## src/rtl/sm83_regfile.sv

```systemverilog
// SM83 architectural register file: A, F, B, C, D, E, H, L, SP, PC with 8-bit
// and 16-bit pair access, masked flag writes, pointer steps and a PC shadow stack.
//
// Ports:
//   clk, rst                   clock, synchronous active-high reset
//   rd_sel / rd_data           NUM_RD packed 8-bit read ports (0 B .. 5 L, 6 A, 7 F)
//   wr8_en/_sel/_data          single-byte write
//   wr16_en/_sel/_data         pair write (0 BC, 1 DE, 2 HL, 3 SP, 4 AF, 5 PC)
//   flag_we / flag_in          per-flag write, {Z,N,H,C}
//   pc_inc, sp_inc/dec, hl_inc/dec  pointer steps by one
//   sh_push, sh_pop            PC shadow stack operations
//   pc, sp, hl, flags          registered architectural state
//   sh_full, sh_empty, sh_err  stack status; sh_err is sticky until reset
module sm83_regfile #(
    parameter int unsigned          DATA_W       = 8,
    parameter int unsigned          NUM_RD       = 2,
    parameter bit                   BYPASS       = 1'b0,
    parameter int unsigned          SHADOW_DEPTH = 2,
    parameter logic [2*DATA_W-1:0]  PC_RESET     = '0,
    parameter logic [2*DATA_W-1:0]  SP_RESET     = 16'hFFFE
) (
    input  logic                       clk,
    input  logic                       rst,
    input  logic [NUM_RD*3-1:0]        rd_sel,
    output logic [NUM_RD*DATA_W-1:0]   rd_data,
    input  logic                       wr8_en,
    input  logic [2:0]                 wr8_sel,
    input  logic [DATA_W-1:0]          wr8_data,
    input  logic                       wr16_en,
    input  logic [2:0]                 wr16_sel,
    input  logic [2*DATA_W-1:0]        wr16_data,
    input  logic [3:0]                 flag_we,
    input  logic [3:0]                 flag_in,
    input  logic                       pc_inc,
    input  logic                       sp_inc,
    input  logic                       sp_dec,
    input  logic                       hl_inc,
    input  logic                       hl_dec,
    input  logic                       sh_push,
    input  logic                       sh_pop,
    output logic [2*DATA_W-1:0]        pc,
    output logic [2*DATA_W-1:0]        sp,
    output logic [2*DATA_W-1:0]        hl,
    output logic [3:0]                 flags,
    output logic                       sh_full,
    output logic                       sh_empty,
    output logic                       sh_err
);

    localparam int unsigned PW     = 2 * DATA_W;
    localparam int unsigned DepthW = $clog2(SHADOW_DEPTH + 1);
    localparam int unsigned IdxW   = (SHADOW_DEPTH > 1) ? $clog2(SHADOW_DEPTH) : 1;

    localparam logic [DepthW-1:0] DepthMax = DepthW'(SHADOW_DEPTH);
    localparam logic [PW-1:0]     PairOne  = PW'(1);
    // F keeps only its top four bits
    localparam logic [DATA_W-1:0] FMask    = ~(DATA_W'((1 << (DATA_W - 4)) - 1));

    localparam logic [2:0] RegB = 3'd0, RegC = 3'd1, RegD = 3'd2, RegE = 3'd3;
    localparam logic [2:0] RegH = 3'd4, RegL = 3'd5, RegA = 3'd6, RegF = 3'd7;

    localparam logic [2:0] PairBc = 3'd0, PairDe = 3'd1, PairHl = 3'd2;
    localparam logic [2:0] PairSp = 3'd3, PairAf = 3'd4, PairPc = 3'd5;

    logic [DATA_W-1:0] regs_q [8];
    logic [DATA_W-1:0] regs_d [8];
    logic [DATA_W-1:0] wr_view [8];  // registers as seen after wr8/wr16 only
    logic [7:0]        wr_hit;       // bytes touched by wr8/wr16 this cycle
    logic [PW-1:0]     sp_q, sp_d, pc_q, pc_d, hl_step;

    logic [PW-1:0]     sh_mem_q [SHADOW_DEPTH];
    logic [PW-1:0]     sh_mem_d [SHADOW_DEPTH];
    logic [DepthW-1:0] depth_q, depth_d;
    logic              sh_err_q, sh_err_d, sh_full_q, sh_empty_q;
    logic              st_empty, st_full, pop_ok;
    logic [IdxW-1:0]   top_idx, push_idx;

    // Byte writes: wr8 first so that wr16 overrides it on a shared byte.
    always_comb begin
        wr_view = regs_q;
        wr_hit  = '0;
        if (wr8_en) begin
            wr_view[wr8_sel] = (wr8_sel == RegF) ? (wr8_data & FMask) : wr8_data;
            wr_hit[wr8_sel]  = 1'b1;
        end
        if (wr16_en) begin
            unique case (wr16_sel)
                PairBc: begin
                    {wr_view[RegB], wr_view[RegC]} = wr16_data;
                    wr_hit[RegB] = 1'b1;
                    wr_hit[RegC] = 1'b1;
                end
                PairDe: begin
                    {wr_view[RegD], wr_view[RegE]} = wr16_data;
                    wr_hit[RegD] = 1'b1;
                    wr_hit[RegE] = 1'b1;
                end
                PairHl: begin
                    {wr_view[RegH], wr_view[RegL]} = wr16_data;
                    wr_hit[RegH] = 1'b1;
                    wr_hit[RegL] = 1'b1;
                end
                PairAf: begin
                    wr_view[RegA] = wr16_data[PW-1:DATA_W];
                    wr_view[RegF] = wr16_data[DATA_W-1:0] & FMask;
                    wr_hit[RegA]  = 1'b1;
                    wr_hit[RegF]  = 1'b1;
                end
                default: ;  // SP/PC handled below; 6-7 ignored
            endcase
        end
    end

    // Shadow stack status and effective operations.
    always_comb begin
        st_empty = (depth_q == '0);
        st_full  = (depth_q == DepthMax);
        pop_ok   = sh_pop && !st_empty;
        top_idx  = IdxW'(depth_q - 1'b1);
        push_idx = IdxW'(depth_q);
    end

    // Register next state, lowest priority applied first.
    always_comb begin
        regs_d  = regs_q;
        sp_d    = sp_q;
        pc_d    = pc_q;
        hl_step = {regs_q[RegH], regs_q[RegL]};

        if (hl_inc && !hl_dec) hl_step = hl_step + PairOne;
        else if (hl_dec && !hl_inc) hl_step = hl_step - PairOne;
        regs_d[RegH] = hl_step[PW-1:DATA_W];
        regs_d[RegL] = hl_step[DATA_W-1:0];

        if (sp_inc && !sp_dec) sp_d = sp_q + PairOne;
        else if (sp_dec && !sp_inc) sp_d = sp_q - PairOne;

        if (pc_inc) pc_d = pc_q + PairOne;

        for (int i = 0; i < 4; i++) begin
            if (flag_we[i]) regs_d[RegF][DATA_W-4+i] = flag_in[i];
        end

        for (int i = 0; i < 8; i++) begin
            if (wr_hit[i]) regs_d[i] = wr_view[i];
        end

        if (wr16_en && wr16_sel == PairSp) sp_d = wr16_data;
        if (wr16_en && wr16_sel == PairPc) pc_d = wr16_data;

        if (pop_ok) pc_d = sh_mem_q[top_idx];
    end

    // Shadow stack next state.
    always_comb begin
        sh_mem_d = sh_mem_q;
        depth_d  = depth_q;
        sh_err_d = sh_err_q;
        if (sh_push && sh_pop && !st_empty) begin
            // swap: pop returns the old top, the current PC replaces it
            sh_mem_d[top_idx] = pc_q;
        end else if (sh_push) begin
            if (st_full) begin
                sh_err_d = 1'b1;
            end else begin
                sh_mem_d[push_idx] = pc_q;
                depth_d            = depth_q + 1'b1;
            end
        end else if (sh_pop) begin
            if (st_empty) sh_err_d = 1'b1;
            else depth_d = depth_q - 1'b1;
        end
    end

    always_ff @(posedge clk) begin
        if (rst) begin
            for (int i = 0; i < 8; i++) regs_q[i] <= '0;
            for (int i = 0; i < int'(SHADOW_DEPTH); i++) sh_mem_q[i] <= '0;
            sp_q       <= SP_RESET;
            pc_q       <= PC_RESET;
            depth_q    <= '0;
            sh_err_q   <= 1'b0;
            sh_full_q  <= 1'b0;
            sh_empty_q <= 1'b1;
        end else begin
            regs_q     <= regs_d;
            sh_mem_q   <= sh_mem_d;
            sp_q       <= sp_d;
            pc_q       <= pc_d;
            depth_q    <= depth_d;
            sh_err_q   <= sh_err_d;
            sh_full_q  <= (depth_d == DepthMax);
            sh_empty_q <= (depth_d == '0);
        end
    end

    for (genvar p = 0; p < int'(NUM_RD); p++) begin : g_rd
        logic [2:0] sel;
        assign sel = rd_sel[p*3 +: 3];
        assign rd_data[p*DATA_W +: DATA_W] = BYPASS ? wr_view[sel] : regs_q[sel];
    end

    assign pc       = pc_q;
    assign sp       = sp_q;
    assign hl       = {regs_q[RegH], regs_q[RegL]};
    assign flags    = regs_q[RegF][DATA_W-1 -: 4];
    assign sh_full  = sh_full_q;
    assign sh_empty = sh_empty_q;
    assign sh_err   = sh_err_q;

endmodule

```

## config.mk

```make
export PLATFORM = ihp-sg13g2
export DESIGN_NAME = sm83_regfile
export DESIGN_NICKNAME = d
export VERILOG_FILES = /design/src/rtl/sm83_regfile.sv
export SDC_FILE = /design/constraint.sdc
export NUM_CORES = 1
export LEC_CHECK = 0
export BUFFER_PORTS_ARGS = -buffer_cell sg13g2_buf_2
export CAP_MARGIN = 10
export CELL_PAD_IN_SITES_DETAIL_PLACEMENT = 0
export CELL_PAD_IN_SITES_GLOBAL_PLACEMENT = 1
export CORE_MARGIN = 30
export CORE_UTILIZATION = 51
export CTS_CLUSTER_SIZE = 5
export DETAILED_ROUTE_END_ITERATION = 10
export PLACE_DENSITY = 0.95
export SETUP_SLACK_MARGIN = 0.4
export SYNTH_ARGS = -nofsm -noshare
export SYNTH_HDL_FRONTEND = slang
export SYNTH_SLANG_ARGS = --single-unit
export TNS_END_PERCENT = 30
```

## constraint.sdc

```tcl
create_clock -name clk -period 2.23 [get_ports clk]
set_input_delay 0.446 -clock clk [delete_from_list [all_inputs] [get_ports clk]]
set_output_delay 0.446 -clock clk [all_outputs]
set_load 0.02 [all_outputs]
```

==> results of run 1 <==
routing by layer:
metal   wire length, um  vias to the layer above
Metal1                -                     4462
Metal2            21700                     4245
Metal3            20000                      309
Metal4             1880                        6
Metal5               34                        -
how the worst max path moves through the flow:
| stage | end | start | cells past startpoint |
|---|---|---|---|
| finish | rd_data[11] | rd_sel[5] | 5 |
| global route | rd_data[12] | hl[4]$_SDFFE_PP0P_ | 4 |
| CTS | rd_data[10] | rd_sel[5] | 5 |
| detailed placement | hl[4]$_SDFFE_PP0P_ | hl_inc | 8 |
| global placement | hl[4]$_SDFFE_PP0P_ | hl_inc | 8 |
| floorplan | rd_data[0] | rd_sel[2] | 4 |
layout by cell type, fill, tap and decap left out, types with 3 or more instances in the layout:
cell type,count
nor2_1,141
dfrbpq_1,133
tiehi,133
buf_2,127
nand2_1,122
a21oi_1,101
buf_1,98
nor3_1,76
mux2_1,73
o21ai_1,46
mux4_1,33
buf_8,33
and2_1,25
a22oi_1,23
nand2b_1,22
nand3_1,22
inv_1,21
nor2b_1,20
nor4_1,19
xnor2_1,17
xor2_1,16
buf_16,16
or2_1,15
a221oi_1,15
and3_1,12
nand4_1,11
a21o_1,8
and4_1,5
or3_1,4
or4_1,4
nand2_2,3
flip-flops by register name, summed over array words and instances, names as in the netlist:
signal / cells
hl: 16
sh_mem_q: 32
sh_full: 1
depth_q: 2
sp: 16
flags: 4
sh_empty: 1
regs_q: 44
sh_err: 1
pc: 16
area by class of cell:
type	count	area (um2)	share of cell area, %
clock buffers	49	1500	7.41
flip-flops and latches	133	6520	32.1
tie cells	133	965	4.76
repair buffers	225	1860	9.19
inverters	16	87.1	0.429
clock inverters	5	27.2	0.134
multi-input cells	841	9320	46.0
cell families (layout without fill, tap and decap cells):
group	Yosys count	count (layout)
compound gates	193	193
other cells	1	133
flops	133	133
simple gates	509	509
mux	106	106
xor+xnor	33	33
buf+inv	175	295
power breakdown:
| part | internal (W) | switching (W) | total [W] |
|---|---|---|---|
| sequential | 0.00337 | 0.000121 | 0.00350 |
| combinational | 0.000432 | 0.000580 | 0.00101 |
| clock | 0.00213 | 0.000908 | 0.00304 |
worst max-delay path, delay by kind of cell:
| kind | cells | cell delay, ns |
|---|---|---|
| buffers and inverters | 3 | 0.43 |
| multiplexers | 2 | 0.43 |
metrics by stage:
step | setup WS, ns | utilization [%]
after floorplan | 0.534 | -
after global placement | 0.479 | 56.4
after detailed placement | 0.466 | 56.4
after CTS | 0.485 | 61.0
after global routing | 0.435 | 61.0
final | 0.485 | 61.0
==> results_dict.tcl, run 1 <==
set metrics [dict create \
    status "complete, but fails checks" \
    violations "fanout limit" \
    slew_headroom_pct 82.8 \
    overflow 0 \
    whs_path_depth 2 \
    drive_gt1_share_pct 13.2 \
    post_cts_resize_count 0 \
    viasPerCell 6.44 \
    crit_required_ns 1.78 \
    final_area_um2 20300 \
    dp.cells 1348 \
    clkLatencyLatePin_ns 0.37 \
    synth_comb_area_leader "simple AND/OR/NAND/NOR gates" \
    netlist_top_cells_count "nor2_1, dfrbpq_1, nand2_1" \
    worstSetupPathType "in2out" \
    finalClockSkew_ns 0.00808 \
    grt_busiest_layer "Metal2" \
    num-fill-cells 1777 \
    routabilityCongestion 0.566 \
    cts_tree "done" \
    peakVddDrop_uv 24700 \
    dpl.hpwl_um 34300 \
    start_util_pct 51.9 \
    area_growth_pct 17.4 \
    portBuffers 125 \
    muxShareOfSynthArea_pct 14.9 \
    cts.sinks 133 \
    maxCapViolCount 0 \
    grt_start_max_net_pins 17 \
    synth.most_common_cell "nor2_1" \
    row_count 48 \
    holdBufCountCts 0 \
    drc 0 \
    ys_warn_count 1 \
    cts_buffers 49 \
    die_h_um 244 \
    synth_area_um2 17300 \
    grt_use_metal4_pct 0.324 \
    slew_viol_final 0 \
    finalWirelength_um 43600 \
    power.total_w 0.00755 \
    tightest_slew_ns 0.432 \
    clkTransAtPathRegs_ns 0.02 \
    final_nets 1454 \
    post_dp_cell_area_um2 18800 \
    ys.flop_type "dfrbpq_1" \
    power.density_nw_per_um2 372 \
    fin_hold_ws_ns 0.273 \
    routedWlPerCell_um 31.1 \
    fin_cells 1402 \
    synthTopCellsByArea "dfrbpq_1, mux2_1, mux4_1" \
    fin_tns_setup_ns 0 \
    min_to "sh_err$_SDFFE_PP0P_" \
    antenna_found_initial 0 \
    grt_usage_pct 9.75 \
    die-area_um2 59600 \
    cts-root-buf "buf_8" \
    finalHoldViolCount 0 \
    avgSynthCellArea_um2 15.0 \
    synth_cell_types 37 \
    min_from "rst" \
    path_max_fanout 7 \
    cts_setup_buffers 0 \
    vias 9022 \
    fmax_mhz 573 \
    synth_top_area_cell "dfrbpq_1" \
    startpoint_type "input pin" \
    setup_viol 0 \
    die_x_um 244 \
    globalRoutemetal2Util_pct 23.5 \
    num_antenna_cells 0 \
    io_pins 126 \
    crit_path_top_delay_cell "mux4_1" \
    worstRegToRegCells 7 \
    core_area_um2 33300 \
    cp_cell_sequence "buf_2, buf_1, mux4_1, mux2_1, buf_2" \
    arrival_ns 1.30 \
    tap_cells 0 \
    p_leak_nw 922 \
    grt_pass1_wl_um 65600 \
    clockBufferDepth 3 \
    drtIter0Drc 539 \
    end_kind "output pin" \
    htreeDepth 5 \
    post-route-min-period_ns 1.74 \
    synthSimpleGateAreaFrac_pct 25.2 \
    seq_area_frac_synth_pct 37.7 \
    use_metal3_pct 16.0 \
    rrSetupSlack_ns 0.61 \
    timing.rr.end "hl[10]$_SDFFE_PP0P_" \
    worst_path_most_repeated_cell "buf_2" \
    postRouteAntennaNets 0 \
    rsz0062_at_grt "false" \
    synth_top_area_share_pct 37.7 \
    synth_compound_area_share_pct 11.0 \
    slowest_delay_ns 0.30 \
    r2r_start "hl[2]$_SDFFE_PP0P_" \
    hold_path_class "in2reg" \
    ys_ff_latch 133 \
    grt_pass1_vias 9006 \
    syn_inst 1150 \
    fin_crit_sh_pct 78.2 \
    synth_xor_area_share_pct 2.77 \
    firstDrtPassIters 4 \
    fanout_violations 1 \
]
Power figures use the tool's default switching activity.
==> run 2, diff against run 1 <==
CORE_UTILIZATION = 47   (was 51)
PLACE_DENSITY = 0.93   (was 0.95)
clock period = 1.8 ns   (was 2.23 ns; I/O delays follow)
==> run 2 against run 1 <==
  * The run still ends with fanout limit unresolved
  * Critical path depth did not move
  * Sequential power grew 23%
  * Setup slack lost 0.15 ns
  * Critical path type unchanged
  * Count of clock-buffer cells in the layout stayed put
  * Highest routed layer unchanged
==> results_dict.tcl, run 2 (synthesized netlist as in run 1, its figures left out) <==
set metrics [dict create \
    status "complete, but fails checks" \
    violations "fanout limit" \
    clkTransAtPathRegs_ns 0.02 \
    finalWirelength_um 45800 \
    core_area_um2 36100 \
    post-route-min-period_ns 1.47 \
    power.total_w 0.00959 \
    antenna_found_initial 0 \
    grt_pass1_vias 8985 \
    fin_hold_ws_ns 0.203 \
    pre_cts_ws_ns 0.186 \
    globalRoutemetal2Util_pct 23.2 \
    vias 9381 \
    min_from "rst" \
    r2r_start "hl[2]$_SDFFE_PP0P_" \
    peakVddDrop_uv 14900 \
    firstDrtPassIters 5 \
    end_kind "output pin" \
    fanout_violations 1 \
    cts_tree "done" \
    htreeDepth 5 \
    fin_cells 1474 \
    slew_viol_final 0 \
    num-fill-cells 1938 \
    tap_cells 0 \
    fmax_mhz 681 \
    cp_cell_sequence "buf_2, buf_1, mux4_1, mux2_1, buf_2" \
    grt_start_max_net_pins 17 \
    startpoint_type "input pin" \
    final_cell_mix "nor2_1, buf_1, tiehi" \
    die_x_um 252 \
    grt_usage_pct 9.28 \
    drc 0 \
    routabilityCongestion 0.573 \
    final_common_cell "nor2_1" \
    worst_slack_ns 0.331 \
    timing.rr.end "hl[10]$_SDFFE_PP0P_" \
    drtIter0Drc 730 \
    viasPerCell 6.36 \
    postRouteAntennaNets 0 \
    grt_use_metal4_pct 0.457 \
    grt_busiest_layer "Metal2" \
    largestRegisters "regs_q (44), sh_mem_q (32)" \
    use_metal3_pct 14.3 \
    tightest_slew_ns 0.403 \
    dp.cells 1365 \
    start_util_pct 47.8 \
    drive_gt1_share_pct 17.2 \
    multi_input_area_um2 9390 \
    crit_required_ns 1.44 \
    grt_pass1_wl_um 66400 \
    io_pins 126 \
    finalClockSkew_ns 0.00951 \
    die-area_um2 63400 \
    path_max_fanout 6 \
    seqCellArea_um2 6560 \
    maxCapViolCount 0 \
    setup_viol 0 \
    regMostFlops "regs_q" \
    slowest_delay_ns 0.20 \
    crit_path_top_delay_cell "mux4_1" \
    worstRegToRegCells 7 \
    clkLatencyLatePin_ns 0.37 \
    slew_headroom_pct 83.9 \
    routedWlPerCell_um 31.1 \
    final_nets 1526 \
    fin_crit_sh_pct 81.6 \
    fin_tns_setup_ns 0 \
    p_leak_nw 1050 \
    worst_path_most_repeated_cell "buf_2" \
    rrSetupSlack_ns 0.36 \
    cp-startpoint "rd_sel[3]" \
    cts-root-buf "buf_8" \
    cts.sinks 133 \
    area_growth_pct 23.9 \
    arrival_ns 1.11 \
    crit_end "rd_data[11]" \
    hold_path_class "in2reg" \
    overflow 0 \
    finalHoldViolCount 0 \
    largest_reg_flops 44 \
    worstSetupPathType "in2out" \
    portBuffers 125 \
    row_count 50 \
    dpl.hpwl_um 34800 \
    power.density_nw_per_um2 448 \
    rsz0062_at_grt "true" \
    clockBufferDepth 3 \
    die_h_um 252 \
    cts_buffers 49 \
    num_antenna_cells 0 \
]
run 2: cell types whose count changed in the layout (fill, tap and decap cells not counted), moves of 7 or more:
cell      delta
dfrbpq_2    +23
buf_4        +7
dfrbpq_1    -23
buf_8       +24
buf_1       +38
run 2: worst min-delay path by stage:
| stage | to | slack (ns) | depth (start not counted) |
|---|---|---|---|
| 6_report | sh_mem_q[0]$_SDFFE_PP0P_ | 0.20 | 2 |
| 5_1_grt | sh_mem_q[0]$_SDFFE_PP0P_ | 0.18 | 2 |
| 4_1_cts | sh_mem_q[0]$_SDFFE_PP0P_ | 0.19 | 2 |
| 3_5_place_dp | sh_mem_q[18]$_SDFFE_PP0P_ | 0.29 | 2 |
| 3_3_place_gp | regs_q[3]$_SDFFE_PP0P_ | 0.28 | 1 |
| 2_1_floorplan | regs_q[0]$_SDFFE_PP0P_ | 0.26 | 1 |
run 2: per-layer routing:
layer / vias up / wire length, um
Metal1: 4610 / -
Metal2: 4340 / 23200
Metal3: 405 / 19600
Metal4: 26 / 2780
Metal5: - / 266
run 2: timing repair:
action	4_1_cts	5_1_grt
setup buffers	13	42
resized for setup	54	37
setup endpoints to repair	22	35
cloned	0	0
pin swaps	2	14
hold buffers	0	0
run 2: report_power, final:
| group | internal (W) | switching (W) |
|---|---|---|
| Combinational | 0.000687 | 0.000800 |
| Clock | 0.00264 | 0.00114 |
| Sequential | 0.00419 | 0.000128 |
run 2: critical path, delay by kind of cell:
kind,cells,cell delay [ns]
mux,2,0.33
buf+inv,3,0.41
run 2: layout make-up:
type                            count  share of cell area (%)
Clock inverter                      5                   0.127
Sequential cell                   133                    30.6
Clock buffer                       49                    7.03
Tie cell                          133                    4.51
Timing Repair Buffer              297                    13.4
Inverter                           16                   0.407
Multi-Input combinational cell    841                    43.9
run 2: stage by stage:
step | instance area [um2] | utilization (%)
5_1_grt | 21400 | 59.3
3_5_place_dp | 18900 | 52.5
4_1_cts | 20900 | 57.8
2_1_floorplan | 18300 | -
3_3_place_gp | 18900 | 52.5
6_report | 21400 | 59.3
==> run 3, diff against run 2 <==
ABC_AREA = 1   (was not set)
CORE_UTILIZATION = 45   (was 47)
clock period = 1.45 ns   (was 1.8 ns; I/O delays follow)
==> run 3 against run 2 <==
  * The run ends with fanout limit, setup timing unresolved
  * Wire length is 11% higher
  * Die area up 0.66%
  * Sequential power is 29% higher
  * Global-route usage is 0.74 points higher
  * Total power is 39% higher
  * Register-to-register slack worse by 0.84 ns
  * Hold slack lost 0.064 ns
  * Count of clock-buffer cells in the layout unchanged
  * Critical path depth is 17 higher
  * Via count increased by 20%
  * First-iteration DRC count is 7.8% higher
  * Combinational power up 100%
  * Critical endpoint is now pc[11]$_SDFFE_PP0P_
  * Highest routed layer unchanged
==> results_dict.tcl, run 3 <==
set metrics [dict create \
    status "complete, but fails checks" \
    violations "fanout limit, setup timing" \
    rrSetupSlack_ns -0.48 \
    largest_reg_flops 44 \
    finalWirelength_um 50900 \
    synth_comb_area_leader "compound AO/OA/AOI/OAI gates" \
    cp_cell_sequence "nand2_2, nor2_2, nand2_2, nor2_2, nand2_2, nor2b_2, inv_2, nor2_2, inv_2, nor2_2, inv_2, nor2_2, inv_2, nor2_2, buf_1, buf_1, buf_1, buf_2, nor2_1, o21ai_1, nand3_1, a21oi_1" \
    num-fill-cells 1804 \
    area_growth_pct 45.8 \
    cts-root-buf "buf_8" \
    muxShareOfSynthArea_pct 0 \
    hold_path_class "in2reg" \
    finalClockSkew_ns 0.0148 \
    synth_xor_area_share_pct 2.87 \
    clockBufferDepth 3 \
    final_common_cell "buf_1" \
    postRouteAntennaNets 0 \
    finalHoldViolCount 0 \
    antenna_found_initial 0 \
    cts_buffers 49 \
    startpoint_type "register" \
    rsz0062_at_grt "true" \
    routabilityCongestion 0.546 \
    pre_cts_ws_ns -0.556 \
    grt_pass1_wl_um 74800 \
    start_util_pct 46.0 \
    min_to "flags[3]$_SDFFE_PP0P_" \
    netlist_top_cells_count "a21oi_1, nand2_1, inv_1" \
    cts.sinks 133 \
    post-route-min-period_ns 1.93 \
    setup_viol 30 \
    fin_cells 1908 \
    utilization_pct 67.0 \
    routedWlPerCell_um 26.7 \
    ys.flop_type "dfrbpq_1" \
    power.density_nw_per_um2 546 \
    worstRegToRegCells 22 \
    min_from "flag_we[3]" \
    synth_top_area_cell "dfrbpq_1" \
    arrival_ns 2.17 \
    clkTransAtPathRegs_ns 0.03 \
    grt_pass1_vias 10800 \
    ys_ff_latch 133 \
    die_x_um 253 \
    vias 11300 \
    htreeDepth 5 \
    slew_headroom_pct 87.3 \
    synthSimpleGateAreaFrac_pct 20.9 \
    crit_path_top_delay_cell "dfrbpq_2" \
    largestRegisters "regs_q (44), sh_mem_q (32)" \
    grt_start_max_net_pins 17 \
    path_buf_inv 8 \
    r2r_start "pc[0]$_SDFFE_PP0P_" \
    die_h_um 253 \
    crit_family "simple AND/OR/NAND/NOR gates" \
    cts_tree "done" \
    avgSynthCellArea_um2 12.7 \
    multi_input_area_um2 8620 \
    final_cell_mix "buf_1, a21oi_1, buf_2" \
    tap_cells 0 \
    whs_path_depth 3 \
    portBuffers 125 \
    synth.most_common_cell "a21oi_1" \
    dpl.hpwl_um 37400 \
    worstSetupPathType "reg2reg" \
    num_antenna_cells 0 \
    drc 0 \
    slowest_delay_ns 0.19 \
    fin_crit_sh_pct 133 \
    seqCellArea_um2 6600 \
    row_count 50 \
    syn_inst 1311 \
    worst_slack_ns -0.477 \
    dp.cells 1722 \
    ys_warn_count 1 \
    synth_compound_area_share_pct 26.4 \
    p_leak_nw 938 \
    crit_required_ns 1.70 \
    timing.rr.end "pc[11]$_SDFFE_PP0P_" \
    firstDrtPassIters 5 \
    core_area_um2 36300 \
    io_pins 126 \
    synthTopCellsByArea "dfrbpq_1, a21oi_1, o21ai_1" \
    drive_gt1_share_pct 24.2 \
    metal3_wirelength_um 21500 \
    slew_viol_final 0 \
    seq_area_frac_synth_pct 39.1 \
    fanout_violations 1 \
    overflow 0 \
    synth_area_um2 16700 \
    tightest_slew_ns 0.317 \
    die-area_um2 63800 \
    regMostFlops "regs_q" \
    end_kind "register" \
    final_nets 1960 \
    peakVddDrop_uv 23900 \
    grt_usage_pct 10.0 \
    worst_path_most_repeated_cell "nor2_2" \
    metal2Wirelength_um 25100 \
    viasPerCell 5.91 \
    holdBufCountCts 0 \
    maxCapViolCount 0 \
    wl_metal4_um 4090 \
    synth_cell_types 30 \
    drtIter0Drc 787 \
    clkLatencyLatePin_ns 0.38 \
    path_max_fanout 2 \
    fmax_mhz 519 \
    synth_top_area_share_pct 39.1 \
]
[run 3: cell count changes in the layout (fill, tap and decap cells not counted), sizes merged, moves of 60 or more]
| cell | before | now |
|---|---|---|
| buf | 346 | 577 |
| a21oi | 101 | 186 |
| inv | 21 | 169 |
| o21ai | 46 | 137 |
| nand2 | 125 | 186 |
| nor3 | 78 | 18 |
| mux2 | 73 | 0 |
[run 3: report_power, final]
part,total (W),switching (W),internal [W]
Combinational,0.00303,0.00161,0.00142
Clock,0.00470,0.00142,0.00328
Sequential,0.00556,0.000186,0.00537
Total,0.0133,0.00322,0.0101
[run 3: final cells by class]
class	count	area share (%)
Inverter	164	4.22
Clock buffer	49	6.18
Sequential cell	133	27.1
Timing Repair Buffer	528	23.0
Clock inverter	5	0.112
Tie cell	133	3.97
Multi-Input combinational cell	896	35.4
[run 3: per-stage QoR]
step / hold WS (ns) / power [W] / TNS (ns) / instance area (um2)
floorplan: 0.266 / 0.00694 / -4.44 / 17900
global placement: 0.276 / 0.00774 / -6.36 / 20100
detailed placement: 0.281 / 0.00779 / -8.37 / 20100
CTS: 0.116 / 0.0129 / -5.42 / 23300
global route: 0.106 / 0.0138 / -14.07 / 24300
finish: 0.139 / 0.0133 / -9.42 / 24300
[run 3: kinds of logic after synthesis]
group,count (synthesis)
other,1
flip-flops,133
AO/OA/AOI/OAI,444
AND/OR/NAND/NOR,419
XOR/XNOR,33
buffers and inverters,281
[run 3: how the worst max path moves through the flow]
stage	slack (ns)	end	startpoint	cells past startpoint
final	-0.48	pc[11]$_SDFFE_PP0P_	pc[0]$_SDFFE_PP0P_	22
after floorplan	-0.34	sp[15]$_SDFFE_PP1P_	sp_dec	22
after detailed placement	-0.56	hl[13]$_SDFFE_PP0P_	hl_inc	19
after global routing	-0.61	pc[11]$_SDFFE_PP0P_	pc[1]$_SDFFE_PP0P_	22
after CTS	-0.28	pc[14]$_SDFFE_PP0P_	pc[1]$_SDFFE_PP0P_	25
after global placement	-0.47	hl[15]$_SDFFE_PP0P_	hl_inc	22
[run 3: layer usage]
layer	GRT usage [%]	vias up	part of all wire (%)
Metal1	-	5580	-
Metal5	0.0639	-	0.29
Metal4	0.795	15	8.0
Metal3	15.5	586	42
Metal2	24.8	5095	49
[run 3: repair_timing]
| action | CTS | global route |
|---|---|---|
| setup buffers | 115 | 17 |
| resized for setup | 168 | 127 |
| setup endpoints to repair | 127 | 133 |
| pin swaps | 60 | 67 |
| cloned | 0 | 0 |
[run 3: tightest hold or removal path, delay by kind of cell]
kind / cells / cell delay (ns)
buf+inv: 1 / 0.05
compound gates: 1 / 0.06
simple gates: 1 / 0.07
